`src/rtl/vga_sync_gen_if.sv`:
```
// rtl/vga_sync_gen_if.sv - pixel coordinate and sync bundle from the timing generator to the renderers
interface vga_sync_gen_if #(
  parameter int PIXEL_DISPLAY_BIT = 9
);
  logic [PIXEL_DISPLAY_BIT:0] X;
  logic [PIXEL_DISPLAY_BIT:0] Y;
  logic                       hsync;
  logic                       vsync;
  logic                       video_on;
  logic                       line_tick;
  logic                       frame_tick;

  modport master (
    output X, Y, hsync, vsync, video_on, line_tick, frame_tick
  );

  modport slave (
    input X, Y, hsync, vsync, video_on, line_tick, frame_tick
  );
endinterface

```
`src/rtl/vga_sync_gen.sv`:
```
// rtl/vga_sync_gen.sv - 640x480@60 pixel timing generator with delayed sync/blank outputs
module vga_sync_gen #(
  parameter int PIXEL_DISPLAY_BIT = 9,
  parameter int H_ACTIVE          = 640,
  parameter int H_FP              = 16,
  parameter int H_SYNC            = 96,
  parameter int H_BP              = 48,
  parameter int V_ACTIVE          = 480,
  parameter int V_FP              = 10,
  parameter int V_SYNC            = 2,
  parameter int V_BP              = 33,
  parameter bit SYNC_ACTIVE       = 1'b0,
  parameter int PIPE_DELAY        = 2
) (
  input  logic           clock_25,
  input  logic           resetn,
  vga_sync_gen_if.master vga
);

  localparam int W       = PIXEL_DISPLAY_BIT + 1;
  localparam int H_TOTAL = H_ACTIVE + H_FP + H_SYNC + H_BP;
  localparam int V_TOTAL = V_ACTIVE + V_FP + V_SYNC + V_BP;

  typedef logic [W-1:0] coord_t;

  localparam coord_t H_LAST   = coord_t'(H_TOTAL - 1);
  localparam coord_t V_LAST   = coord_t'(V_TOTAL - 1);
  localparam coord_t HS_START = coord_t'(H_ACTIVE + H_FP);
  localparam coord_t HS_END   = coord_t'(H_ACTIVE + H_FP + H_SYNC - 1);
  localparam coord_t VS_START = coord_t'(V_ACTIVE + V_FP);
  localparam coord_t VS_END   = coord_t'(V_ACTIVE + V_FP + V_SYNC - 1);
  localparam coord_t H_VIS    = coord_t'(H_ACTIVE);
  localparam coord_t V_VIS    = coord_t'(V_ACTIVE);

  // The delay line must hold between one and four stages
  if (PIPE_DELAY < 1 || PIPE_DELAY > 4) begin : g_bad_pipe_delay
    $error("vga_sync_gen: PIPE_DELAY must be in 1..4");
  end

  coord_t                x_q, x_d;
  coord_t                y_q, y_d;
  logic                  line_tick_q, line_tick_d;
  logic                  frame_tick_q, frame_tick_d;
  logic [PIPE_DELAY-1:0] hs_pipe_q, hs_pipe_d;
  logic [PIPE_DELAY-1:0] vs_pipe_q, vs_pipe_d;
  logic [PIPE_DELAY-1:0] vo_pipe_q, vo_pipe_d;
  logic                  hs_raw, vs_raw, vo_raw;

  // Next coordinates, ticks registered to coincide with the last pixel, and undelayed decode
  always_comb begin
    x_d = x_q;
    y_d = y_q;
    if (x_q == H_LAST) begin
      x_d = '0;
      y_d = (y_q == V_LAST) ? '0 : y_q + coord_t'(1);
    end else begin
      x_d = x_q + coord_t'(1);
    end
    line_tick_d  = (x_d == H_LAST);
    frame_tick_d = line_tick_d && (y_d == V_LAST);

    hs_raw = ((x_q >= HS_START) && (x_q <= HS_END)) ? SYNC_ACTIVE : ~SYNC_ACTIVE;
    vs_raw = ((y_q >= VS_START) && (y_q <= VS_END)) ? SYNC_ACTIVE : ~SYNC_ACTIVE;
    vo_raw = (x_q < H_VIS) && (y_q < V_VIS);

    hs_pipe_d    = hs_pipe_q;
    vs_pipe_d    = vs_pipe_q;
    vo_pipe_d    = vo_pipe_q;
    hs_pipe_d[0] = hs_raw;
    vs_pipe_d[0] = vs_raw;
    vo_pipe_d[0] = vo_raw;
    for (int i = 1; i < PIPE_DELAY; i++) begin
      hs_pipe_d[i] = hs_pipe_q[i-1];
      vs_pipe_d[i] = vs_pipe_q[i-1];
      vo_pipe_d[i] = vo_pipe_q[i-1];
    end
  end

  // State registers; reset also flushes the delay line so no stale sync escapes
  always_ff @(posedge clock_25 or negedge resetn) begin
    if (!resetn) begin
      x_q          <= '0;
      y_q          <= '0;
      line_tick_q  <= 1'b0;
      frame_tick_q <= 1'b0;
      hs_pipe_q    <= {PIPE_DELAY{~SYNC_ACTIVE}};
      vs_pipe_q    <= {PIPE_DELAY{~SYNC_ACTIVE}};
      vo_pipe_q    <= '0;
    end else begin
      x_q          <= x_d;
      y_q          <= y_d;
      line_tick_q  <= line_tick_d;
      frame_tick_q <= frame_tick_d;
      hs_pipe_q    <= hs_pipe_d;
      vs_pipe_q    <= vs_pipe_d;
      vo_pipe_q    <= vo_pipe_d;
    end
  end

  assign vga.X          = x_q;
  assign vga.Y          = y_q;
  assign vga.line_tick  = line_tick_q;
  assign vga.frame_tick = frame_tick_q;
  assign vga.hsync      = hs_pipe_q[PIPE_DELAY-1];
  assign vga.vsync      = vs_pipe_q[PIPE_DELAY-1];
  assign vga.video_on   = vo_pipe_q[PIPE_DELAY-1];

endmodule

```
`src/flat_wrapper.sv`:
```
// flat-port wrapper written by rule: the top's interface ports become plain ports
module vga_sync_gen_flat 
#(
  parameter int PIXEL_DISPLAY_BIT = 9,
  parameter int H_ACTIVE          = 640,
  parameter int H_FP              = 16,
  parameter int H_SYNC            = 96,
  parameter int H_BP              = 48,
  parameter int V_ACTIVE          = 480,
  parameter int V_FP              = 10,
  parameter int V_SYNC            = 2,
  parameter int V_BP              = 33,
  parameter bit SYNC_ACTIVE       = 1'b0,
  parameter int PIPE_DELAY        = 2
)
  (clock_25, resetn, vga_X, vga_Y, vga_hsync, vga_vsync, vga_video_on, vga_line_tick, vga_frame_tick);
  vga_sync_gen_if #(.PIXEL_DISPLAY_BIT(PIXEL_DISPLAY_BIT)) vga_i ();
  input  logic clock_25;
  input  logic resetn;
  output wire logic [$bits(vga_i.X)-1:0] vga_X;
  output wire logic [$bits(vga_i.Y)-1:0] vga_Y;
  output wire logic [$bits(vga_i.hsync)-1:0] vga_hsync;
  output wire logic [$bits(vga_i.vsync)-1:0] vga_vsync;
  output wire logic [$bits(vga_i.video_on)-1:0] vga_video_on;
  output wire logic [$bits(vga_i.line_tick)-1:0] vga_line_tick;
  output wire logic [$bits(vga_i.frame_tick)-1:0] vga_frame_tick;
  assign vga_X = vga_i.X;
  assign vga_Y = vga_i.Y;
  assign vga_hsync = vga_i.hsync;
  assign vga_vsync = vga_i.vsync;
  assign vga_video_on = vga_i.video_on;
  assign vga_line_tick = vga_i.line_tick;
  assign vga_frame_tick = vga_i.frame_tick;
  vga_sync_gen #(.PIXEL_DISPLAY_BIT(PIXEL_DISPLAY_BIT), .H_ACTIVE(H_ACTIVE), .H_FP(H_FP), .H_SYNC(H_SYNC), .H_BP(H_BP), .V_ACTIVE(V_ACTIVE), .V_FP(V_FP), .V_SYNC(V_SYNC), .V_BP(V_BP), .SYNC_ACTIVE(SYNC_ACTIVE), .PIPE_DELAY(PIPE_DELAY)) u_core (.clock_25(clock_25), .resetn(resetn), .vga(vga_i));
endmodule
```
`config.mk`:
```
export PLATFORM = asap7
export DESIGN_NAME = vga_sync_gen_flat
export DESIGN_NICKNAME = d
export VERILOG_FILES = /design/src/rtl/vga_sync_gen_if.sv /design/src/rtl/vga_sync_gen.sv /design/src/flat_wrapper.sv
export SDC_FILE = /design/constraint.sdc
export NUM_CORES = 1
export LEC_CHECK = 0
export BUFFER_PORTS_ARGS = -buffer_cell BUFx2_ASAP7_75t_R
export CAP_MARGIN = 20
export CORE_ASPECT_RATIO = 0.6
export CORE_MARGIN = 1
export CORE_UTILIZATION = 35
export CORNER = TC
export DETAILED_ROUTE_END_ITERATION = 10
export GPL_TIMING_DRIVEN = 0
export SETUP_SLACK_MARGIN = 5.0
export SLEW_MARGIN = 15
export SYNTH_ARGS = -nofsm -noshare
export SYNTH_HDL_FRONTEND = slang
export SYNTH_SLANG_ARGS = --single-unit
```
`constraint.sdc`:
```
# times in ps, capacitances in fF
create_clock -name clock_25 -period 475 [get_ports clock_25]
set_clock_uncertainty 10 [all_clocks]
set_input_delay 95 -clock clock_25 [delete_from_list [all_inputs] [get_ports clock_25]]
set_output_delay 95 -clock clock_25 [all_outputs]
set_load 1 [all_outputs]
```
==> results of run 1 <==
## critical path, stage by stage (launching register included)
cell and delay, ps:
DFFASRHQNx1 88, OR4x1 60, OR2x2 32, BUFx6f 21, OR4x1 45, XNOR2x2 34, AND5x1 43, AND5x2 42
## synth_stat cells, drive strengths merged
cell type / count / share of area [%]
OR3: 12 / 5.1
TIEHI: 1 / 0.21
AO31: 1 / 1.1
AO21: 3 / 1.3
AOI21: 1 / 0.56
AND3: 3 / 1.3
XNOR2: 12 / 9.4
AOI22: 1 / 0.70
OR5: 2 / 1.1
OR4: 9 / 4.4
XOR2: 1 / 0.77
INV: 32 / 7.0
OA21: 3 / 1.5
AND5: 2 / 2.0
AND2: 6 / 2.5
BUF: 3 / 1.5
NAND2: 1 / 0.42
DFFASRHQN: 28 / 51
OAI21: 3 / 1.7
OR2: 5 / 2.1
AND4: 5 / 2.5
NOR2: 4 / 1.7
## state kept, by name (all words and copies together), names as in the netlist
| signal | count |
|---|---|
| u_core.vga.line_tick | 1 |
| u_core.hs_pipe_q | 2 |
| u_core.vs_pipe_q | 2 |
| u_core.vo_pipe_q | 2 |
| u_core.vga.Y | 10 |
| u_core.vga.X | 10 |
| u_core.vga.frame_tick | 1 |
## kinds of logic (layout without fill, tap and decap cells)
kind of cell,after synthesis,after routing,share of synthesized area (%)
AND/OR/NAND/NOR,49,49,23.1
flip-flops,28,28,51.2
XOR/XNOR,13,13,10.1
other,1,28,0.211
buffers and inverters,35,65,8.58
AO/OA/AOI/OAI,12,12,6.82
## placed cells by master, fill, tap and decap left out, drive strengths merged, types with 2 or more instances in the layout
cell type and count:
OR4 9, BUF 32, NOR2 4, TIEHI 28, DFFASRHQN 28, XNOR2 12, AND2 6, AND5 2
OA21 3, AND4 5, OR5 2, INV 33, AO21 3, AND3 3, OAI21 3, OR2 5
OR3 12
## metal layers
| layer | wire (um) | part of all wire [%] | vias to the layer above | global-route usage [%] |
|---|---|---|---|---|
| M1 | - | - | 531 | - |
| M2 | 162 | 45 | 739 | 13.4 |
| M3 | 140 | 39 | 87 | 7.77 |
| M4 | 39 | 11 | 20 | 2.63 |
| M5 | 14 | 3.9 | 0 | 1.36 |
| M6 | 0 | 0 | 0 | 0 |
| M7 | 0 | 0 | - | 0 |
## final cells by class
cell class,instances,share of cell area [%]
tie,28,4.84
buffer,3,1.27
clock buffer,3,0.864
tap,42,4.84
timing repair buffer,26,7.48
clock inverter,1,0.288
multi-input combinational,74,32.8
sequential,28,41.9
inverter,32,5.76
## power by group through the flow
stage	clock, mW	combinational (mW)	sequential [mW]
final	0.0286	0.00302	0.0442
after global routing	0.0316	0.00340	0.0442
after CTS	0.0296	0.00304	0.0442
after detailed placement	0	0.00305	0.0460
after global placement	0	0.00305	0.0460
after floorplan	0	0.00150	0.0460
## worst paths after layout
kind                                                   end  slack, ps
max                        u_core.vga.frame_tick$_DFF_PN0_         82
min                          u_core.vo_pipe_q[1]$_DFF_PN0_         34
max reg2reg                u_core.vga.frame_tick$_DFF_PN0_         82
min reg2reg                  u_core.vo_pipe_q[1]$_DFF_PN0_         34
max in group asynchronous    u_core.hs_pipe_q[1]$_DFF_PN1_        346
min in group asynchronous        u_core.vga.Y[4]$_DFF_PN0_         44
## stage by stage
step / worst slack [ps] / cells / hold slack (ps) / utilization (%) / power, mW
after floorplan: 109 / 165 / 36.6 / - / 0.0475
after global placement: 89.0 / 233 / 36.7 / 44.7 / 0.0491
after detailed placement: 90.4 / 233 / 37.1 / 44.7 / 0.0491
after CTS: 83.7 / 237 / 34.7 / 45.2 / 0.0769
after global routing: 74.2 / 237 / 36.1 / 45.2 / 0.0792
final: 81.9 / 237 / 34.0 / 45.2 / 0.0759
==> results.txt, run 1 <==
Status: complete, no violations
Synth-to-layout area growth: 22.2%
Via density: 5.81
RSZ-0062 raised after global routing: false
Synthesized area: 20.7 um2
Flops & latches, synth: 28
Data arrival, critical path: 420 ps
Design area: 25.3 um2
Switching power share of the total: 31.6%
Worst Hold Launch: u_core.vo_pipe_q[0]$_DFF_PN0_
Crit-path max FO: 10
Peak supply drop: 1.22 mV
Worst-Margin Slew: 129 ps
Placed cell areas: 25.0 um2
TritonCTS Buffers: 3
Longest Clk Path Bufs: 2
Post-cts sizing count: 0
H-tree levels: 1
Initial Util: 37.0%
I/O pin count: 27
Hold path cells: 1
Initial drt markers: 52
Yosys warning total: 1
Number of global-route vias before repair: 1,190
Clock slew at reported path FFs: 48 ps
Max-Cap Viols: 0
Unique masters post-synth: 27
Nets: 198
HPWL after DPL: 284 um
Avg Inst Size Synth: 0.150 um2
Global Route Usage Sum: 5.05%
Die area: 95.0 um2
ANT cells: 0
Cell internal pwr: 0.0519 mW
Reg2Reg Depth: 7
DR WL/cell: 1.51 um
Final setup fails: 0
Comb power frac: 4.0%
Post-Synthesis Cells: 138
Clock sinks: 28
CP Launch Point: u_core.vga.X[0]$_DFF_PN0_
Worst R2R Start: u_core.vga.X[0]$_DFF_PN0_
HP Class: reg -> reg
CP endpoint kind: flop
Final hold vios: 0
Skew-Pair Late Insertion Delay: 53 ps
Routed WL: 357 um
Die Wd: 11.9 um
Via count: 1,377
Remaining global-route overflow: 0
Crit Path Category: reg -> reg
Post-detailed-route DRC marker count: 0
Largest net degree at the start of global routing: 29
Core area: 56.0 um2
Final TNS setup: 0 ps
Placement row count: 21
Sw power: 0.0240 mW
Share of cells above drive strength 1: 32.8%
Fillers: 311
CTS tree: done
TritonRoute pass-1 iters: 2
Port Buffers: 26
Register area: 10.6 um2
PD cells: 3000 nW/um2
Final Max Slew Viols: 0
Clock share of power: 37.7%
Final Critical Period: 393 ps
Total setup buffers inserted after CTS: 0
CP required: 502 ps
Leak Pwr: 20.7 nW
Footprint of the multi-input gates: 8.30 um2
Register area share after synthesis: 51.2%
CP Launch Type: flop
Fmax: 2540 MHz
First-pass GRT wire length: 585 um
GPL Wtd Cong: 0.538
Rel. slew slack: 59.6%
Hold-fix buffers, CTS: 0
Sequential power share: 58.3%
Die Y: 7.96 um
Clk root buf: BUFx2
Routed Antenna Nets: 0
Fin crit share: 82.8%
No activity file was read; power rests on OpenSTA's default activity.
==> run 2: changes to the inputs <==
--- a/config.mk
+++ b/config.mk
@@ -5,6 +5,7 @@
 export SDC_FILE = /design/constraint.sdc
 export NUM_CORES = 1
 export LEC_CHECK = 0
+export ABC_AREA = 1
 export BUFFER_PORTS_ARGS = -buffer_cell BUFx2_ASAP7_75t_R
 export CAP_MARGIN = 20
 export CORE_ASPECT_RATIO = 0.6
==> constraint.sdc (replaced) <==
# times in ps, capacitances in fF
create_clock -name clock_25 -period 319 [get_ports clock_25]
set_clock_uncertainty 10 [all_clocks]
set_input_delay 63.8 -clock clock_25 [delete_from_list [all_inputs] [get_ports clock_25]]
set_output_delay 63.8 -clock clock_25 [all_outputs]
set_load 1 [all_outputs]
==> run 2 against run 1 <==
  * Setup slack worse by 69 ps
  * Final cell count is 32% higher
  * Non-clock buffer count is 22 higher
  * Design area is 33% higher
  * Hold slack worse by 18 ps
  * Area after synthesis is 31% higher
  * Critical path depth is 3 higher
==> results.txt, run 2 <==
Longest Clk Path Bufs: 2
Core area: 73.1 um2
Synth top cells by count: 35 x INVx1, 28 x DFFASRHQNx1, 15 x NOR2x1
Remaining global-route overflow: 0
Yosys warning total: 1
Leak Pwr: 29.7 nW
Worst-Margin Slew: 135 ps
Final hold vios: 0
Share of cells above drive strength 1: 37.2%
Port Buffers: 26
Initial drt markers: 18
ANT cells: 0
Ys flop type: DFFASRHQNx1
Status: complete, no violations
Flops & latches, synth: 28
Via count: 1,757
Data arrival, critical path: 334 ps
Most frequent cells in the layout: 35 x INVx1, 28 x DFFASRHQNx1, 28 x TIEHIx1
Peak supply drop: 2.27 mV
Design area: 33.8 um2
Crit-path max FO: 4
Fillers: 396
Nets: 269
Rel. slew slack: 57.9%
Die area: 118 um2
Largest net degree at the start of global routing: 29
Initial Util: 37.0%
Max-Cap Viols: 0
I/O pin count: 27
TritonCTS Buffers: 3
Post-cts sizing count: 0
CP cell instances: NOR2x1, INVx1, NOR2x2, NAND2x2, BUFx3, OAI21x1, OAI21x1, NOR2x2, NAND2x2, NOR3x2
CP max-delay cell: DFFASRHQNx1
H-tree levels: 1
Top cell type's share of synthesized area: 39.2%
Placement row count: 24
PD cells: 3610 nW/um2
Final cell count without fillers: 314
CTS tree: done
Global Route Usage Sum: 5.05%
Placed cells: 289
Worst R2R Start: u_core.vga.X[8]$_DFF_PN0_
Post-detailed-route DRC marker count: 0
Clock slew at reported path FFs: 31 ps
Skew-Pair Late Insertion Delay: 57 ps
Final Max Slew Viols: 0
Clk root buf: BUFx4
Die Y: 8.81 um
Crit Path Category: reg -> reg
Fmax: 3270 MHz
Routed WL: 494 um
Fin crit share: 95.8%
Synth-to-layout area growth: 24.7%
Number of global-route vias before repair: 1,437
Unique masters post-synth: 28
Final Critical Period: 306 ps
GPL Wtd Cong: 0.527
Final core utilization: 46.2%
Die Wd: 13.4 um
Synth top area cells: DFFASRHQNx1 39%, NOR2x2 7.0%, INVx1 5.7%, NAND3x1 5.3%, OAI21x1 5.2%
Most common cell after layout, fill and taps aside: INVx1
Final setup fails: 0
CP Launch Type: flop
Via density: 5.60
CP Launch Point: u_core.vga.X[8]$_DFF_PN0_
First-pass GRT wire length: 737 um
Hold-fix buffers, CTS: 0
TritonRoute pass-1 iters: 4
Register area share after synthesis: 39.2%
CP endpoint kind: flop
Avg Inst Size Synth: 0.144 um2
Most common cell in the netlist: INVx1
Post-Synthesis Cells: 188
Final hold slack: 16.3 ps
RSZ-0062 raised after global routing: false
Final TNS setup: 0 ps
Synthesized area: 27.1 um2
Async SR Flop Fraction: 100%
DR WL/cell: 1.57 um
Max incr delay on CP: 77 ps
HP Class: in -> async
Yosys top cell by area: DFFASRHQNx1
Routed Antenna Nets: 0
Clock sinks: 28
CP required: 347 ps
Placed cell areas: 31.6 um2
HPWL after DPL: 392 um
-- run 2: cell types whose count changed after synthesis, moves of 11 or more --
cell / change
NOR2x1: +11
NAND2x1: +13
XNOR2x2: -11
NOR2x2: +13
-- run 2: worst paths after layout --
path                                                    to  slack (ps)  cells past startpoint
hold reg to reg              u_core.hs_pipe_q[1]$_DFF_PN1_          36                      1
max in group asynchronous    u_core.hs_pipe_q[0]$_DFF_PN1_         221                      1
min in group clock_25        u_core.hs_pipe_q[1]$_DFF_PN1_          36                      1
setup reg to reg           u_core.vga.frame_tick$_DFF_PN0_          13                     10
setup / recovery           u_core.vga.frame_tick$_DFF_PN0_          13                     10
hold / removal              u_core.vga.line_tick$_DFF_PN0_          16                      1
-- run 2: critical path: cells and delay by family, from the launching register on --
kind                   cells  cell delay [ps]
AO/OA/AOI/OAI              2               36
buffers and inverters      2               47
flip-flops                 1               77
AND/OR/NAND/NOR            6              114
-- run 2: area by class of cell --
cell class	count	area (um2)	share of cell area (%)
Buffer	4	0.452	1.34
Tie cell	28	1.22	3.63
Clock inverter	1	0.0729	0.216
Tap cell	48	1.40	4.14
Multi-Input combinational cell	112	13.9	41.2
Inverter	43	2.06	6.09
Clock buffer	3	0.306	0.906
Sequential cell	28	10.6	31.4
Timing Repair Buffer	47	3.73	11.0
-- run 2: what timing repair did --
item / 4_1_cts / 5_1_grt
endpoints found under the setup margin: 1 / 1
setup buffers: 2 / 19
pin swaps: 1 / 9
-- run 2: routing by layer --
metal | GRT usage, % | vias to the layer above | routed length, um
M4 | 2.03 | 16 | 43
M5 | 0.764 | 0 | 10
M2 | 14.1 | 970 | 234
M3 | 7.94 | 78 | 206
M7 | 0 | - | 0
M1 | - | 693 | -
M6 | 0 | 0 | 0
-- run 2: power breakdown --
group	total [mW]	internal, mW	switching (mW)
clock	0.0510	0.0186	0.0324
combinational	0.00461	0.000175	0.00441
sequential	0.0662	0.0662	0
total	0.122	0.0849	0.0369
-- run 2: stage by stage --
stage / total power, mW / setup WS, ps
3_5_place_dp: 0.0731 / -6.25
2_1_floorplan: 0.0708 / 17.1
3_3_place_gp: 0.0731 / -5.61
6_report: 0.122 / 13.2
5_1_grt: 0.126 / 5.22
4_1_cts: 0.124 / 6.09
-- run 2: cells by family after synthesis --
| family | count (synthesis) | synth area share (%) |
|---|---|---|
| DFF | 28 | 39.2 |
| xor gates and xnor gates | 8 | 4.79 |
| buffers and inverters | 47 | 9.26 |
| AOI/OAI and AO/OA | 23 | 9.80 |
| other | 1 | 0.161 |
| and+or+nand+nor | 81 | 36.8 |
==> run 3: changes to the inputs <==
==> constraint.sdc (replaced) <==
# times in ps, capacitances in fF
create_clock -name clock_25 -period 290 [get_ports clock_25]
set_clock_uncertainty 10 [all_clocks]
set_input_delay 58 -clock clock_25 [delete_from_list [all_inputs] [get_ports clock_25]]
set_output_delay 58 -clock clock_25 [all_outputs]
set_load 1 [all_outputs]
==> run 3 against run 2 <==
  * The run now ends with negative setup slack unresolved
  * Count of clock-buffer cells in the layout unchanged
  * Die area is the same
  * Global-route usage up 0.32 points
  * Largest cell class unchanged
  * Power rose by 11%
  * Setup slack worse by 17 ps
  * Combinational power grew 11%
  * First-iteration DRC count increased to 3.1 times the previous value
  * Clock power rose by 12%
  * Sequential power is 10% higher
  * Sequential share of layout area shrank 0.35 points
==> results.txt, run 3 (synthesis gave the netlist of run 2 again) <==
Status: complete, but fails checks
Failing checks: negative setup slack
Worst-Margin Slew: 138 ps
CP endpoint kind: flop
CP cell instances: NOR2x2, NAND3x2, NOR2x2, XOR2x1, NOR2x1, NAND3x1, NOR3x2
Clock slew at reported path FFs: 31 ps
Longest Clk Path Bufs: 2
DR WL/cell: 1.53 um
GPL Wtd Cong: 0.527
Most frequent cells in the layout: 35 x INVx1, 28 x DFFASRHQNx1, 28 x TIEHIx1
Max incr delay on CP: 73 ps
Final Critical Period: 293 ps
PD cells: 3950 nW/um2
Crit Path Category: reg -> reg
Routed Antenna Nets: 0
Nets: 272
Crit-path max FO: 6
Final hold slack: 11.1 ps
Final setup fails: 1
Reg2Reg Depth: 7
ANT cells: 0
Hold-fix buffers, CTS: 0
Fin crit share: 101%
Clock sinks: 28
Most common cell after layout, fill and taps aside: INVx1
TritonCTS Buffers: 3
Leak Pwr: 30.5 nW
Die Y: 8.81 um
Tot Pwr: 0.135 mW
Routed WL: 485 um
Core area: 73.1 um2
First-pass GRT wire length: 772 um
Final hold vios: 0
CP most frequent cell: NOR2x2
Synth-to-layout area growth: 26.1%
Max-Cap Viols: 0
Initial Util: 37.0%
Fmax: 3410 MHz
Rel. slew slack: 56.9%
Share of cells above drive strength 1: 38.7%
Die area: 118 um2
RSZ-0062 raised after global routing: true
Final Max Slew Viols: 0
Worst R2R Setup Slack: -3 ps
CP Launch Type: flop
TritonRoute pass-1 iters: 2
PnR worst setup slack: -3.27 ps
Largest net degree at the start of global routing: 29
Final core utilization: 46.7%
Remaining global-route overflow: 0
Worst R2R Start: u_core.vga.X[0]$_DFF_PN0_
Peak supply drop: 3.17 mV
HPWL after DPL: 385 um
Port Buffers: 26
Final TNS setup: -3.27 ps
Data arrival, critical path: 322 ps
Via count: 1,739
CP max-delay cell: DFFASRHQNx1
R2R Path End: u_core.vga.frame_tick$_DFF_PN0_
Via density: 5.49
I/O pin count: 27
Initial drt markers: 55
H-tree levels: 1
Post-detailed-route DRC marker count: 0
CTS tree: done
Number of global-route vias before repair: 1,484
Fillers: 404
Die Wd: 13.4 um
Global Route Usage Sum: 5.36%
CP required: 319 ps
Clk root buf: BUFx4
Skew-Pair Late Insertion Delay: 57 ps
Placement row count: 24
HP Class: in -> async
## run 3: cell types whose count changed in the layout (fill, tap and decap cells not counted)
cell and change:
NAND2x2 +1, NOR2x2 +1, BUFx3 +3, NOR2x1 -1, NAND2x1 -1
## run 3: stage by stage
stage,std cells,instance area (um2),setup slack (ps)
finish,317,34.2,-3.27
global route,317,34.2,-11.5
CTS,306,33.1,-9.05
detailed placement,289,31.6,-31.5
global placement,289,31.6,-30.4
floorplan,215,28.3,-9.90
## run 3: repair_timing
| item | in CTS | in global routing |
|---|---|---|
| resized for setup | 0 | 2 |
| setup buffers | 13 | 11 |
| pin swaps | 12 | 12 |
| setup endpoints to repair | 5 | 3 |
## run 3: area by class of cell
cell class,count,area (um2),area share [%]
Buffer,4,0.452,1.32
Clock buffer,3,0.306,0.896
Clock inverter,1,0.0729,0.213
Inverter,43,2.06,6.02
Multi-Input combinational cell,112,14.0,41.1
Sequential cell,28,10.6,31.1
Tap cell,48,1.40,4.10
Tie cell,28,1.22,3.59
Timing Repair Buffer,50,3.99,11.7
## run 3: critical path, delay by kind of cell, from the launching register on
family	cells	cell delay, ps
XOR/XNOR	1	30
flip-flops	1	73
AND/OR/NAND/NOR	6	157
## run 3: how the worst max path moves through the flow
stage / slack (ps) / startpoint / end
global route: -11 / u_core.vga.Y[2]$_DFF_PN0_ / u_core.vga.frame_tick$_DFF_PN0_
floorplan: -10 / u_core.vga.X[0]$_DFF_PN0_ / u_core.vga.frame_tick$_DFF_PN0_
CTS: -9 / u_core.vga.X[0]$_DFF_PN0_ / u_core.vga.frame_tick$_DFF_PN0_
global placement: -30 / u_core.vga.X[0]$_DFF_PN0_ / u_core.vga.frame_tick$_DFF_PN0_
detailed placement: -32 / u_core.vga.X[0]$_DFF_PN0_ / u_core.vga.frame_tick$_DFF_PN0_
finish: -3 / u_core.vga.X[0]$_DFF_PN0_ / u_core.vga.frame_tick$_DFF_PN0_
## run 3: power breakdown
part | switching [mW] | internal, mW | leakage, nW
sequential | 0 | 0.0728 | 4.55
combinational | 0.00490 | 0.000193 | 25.5
clock | 0.0365 | 0.0205 | 0.435
## run 3: metal layers
layer	vias up	routed length [um]	share of wire, %	global-route usage [%]
M4	17	38	7.8	2.40
M6	0	0	0	0
M7	-	0	0	0
M5	0	12	2.5	0.945
M2	958	247	51	15.3
M1	699	-	-	-
M3	65	187	39	7.80
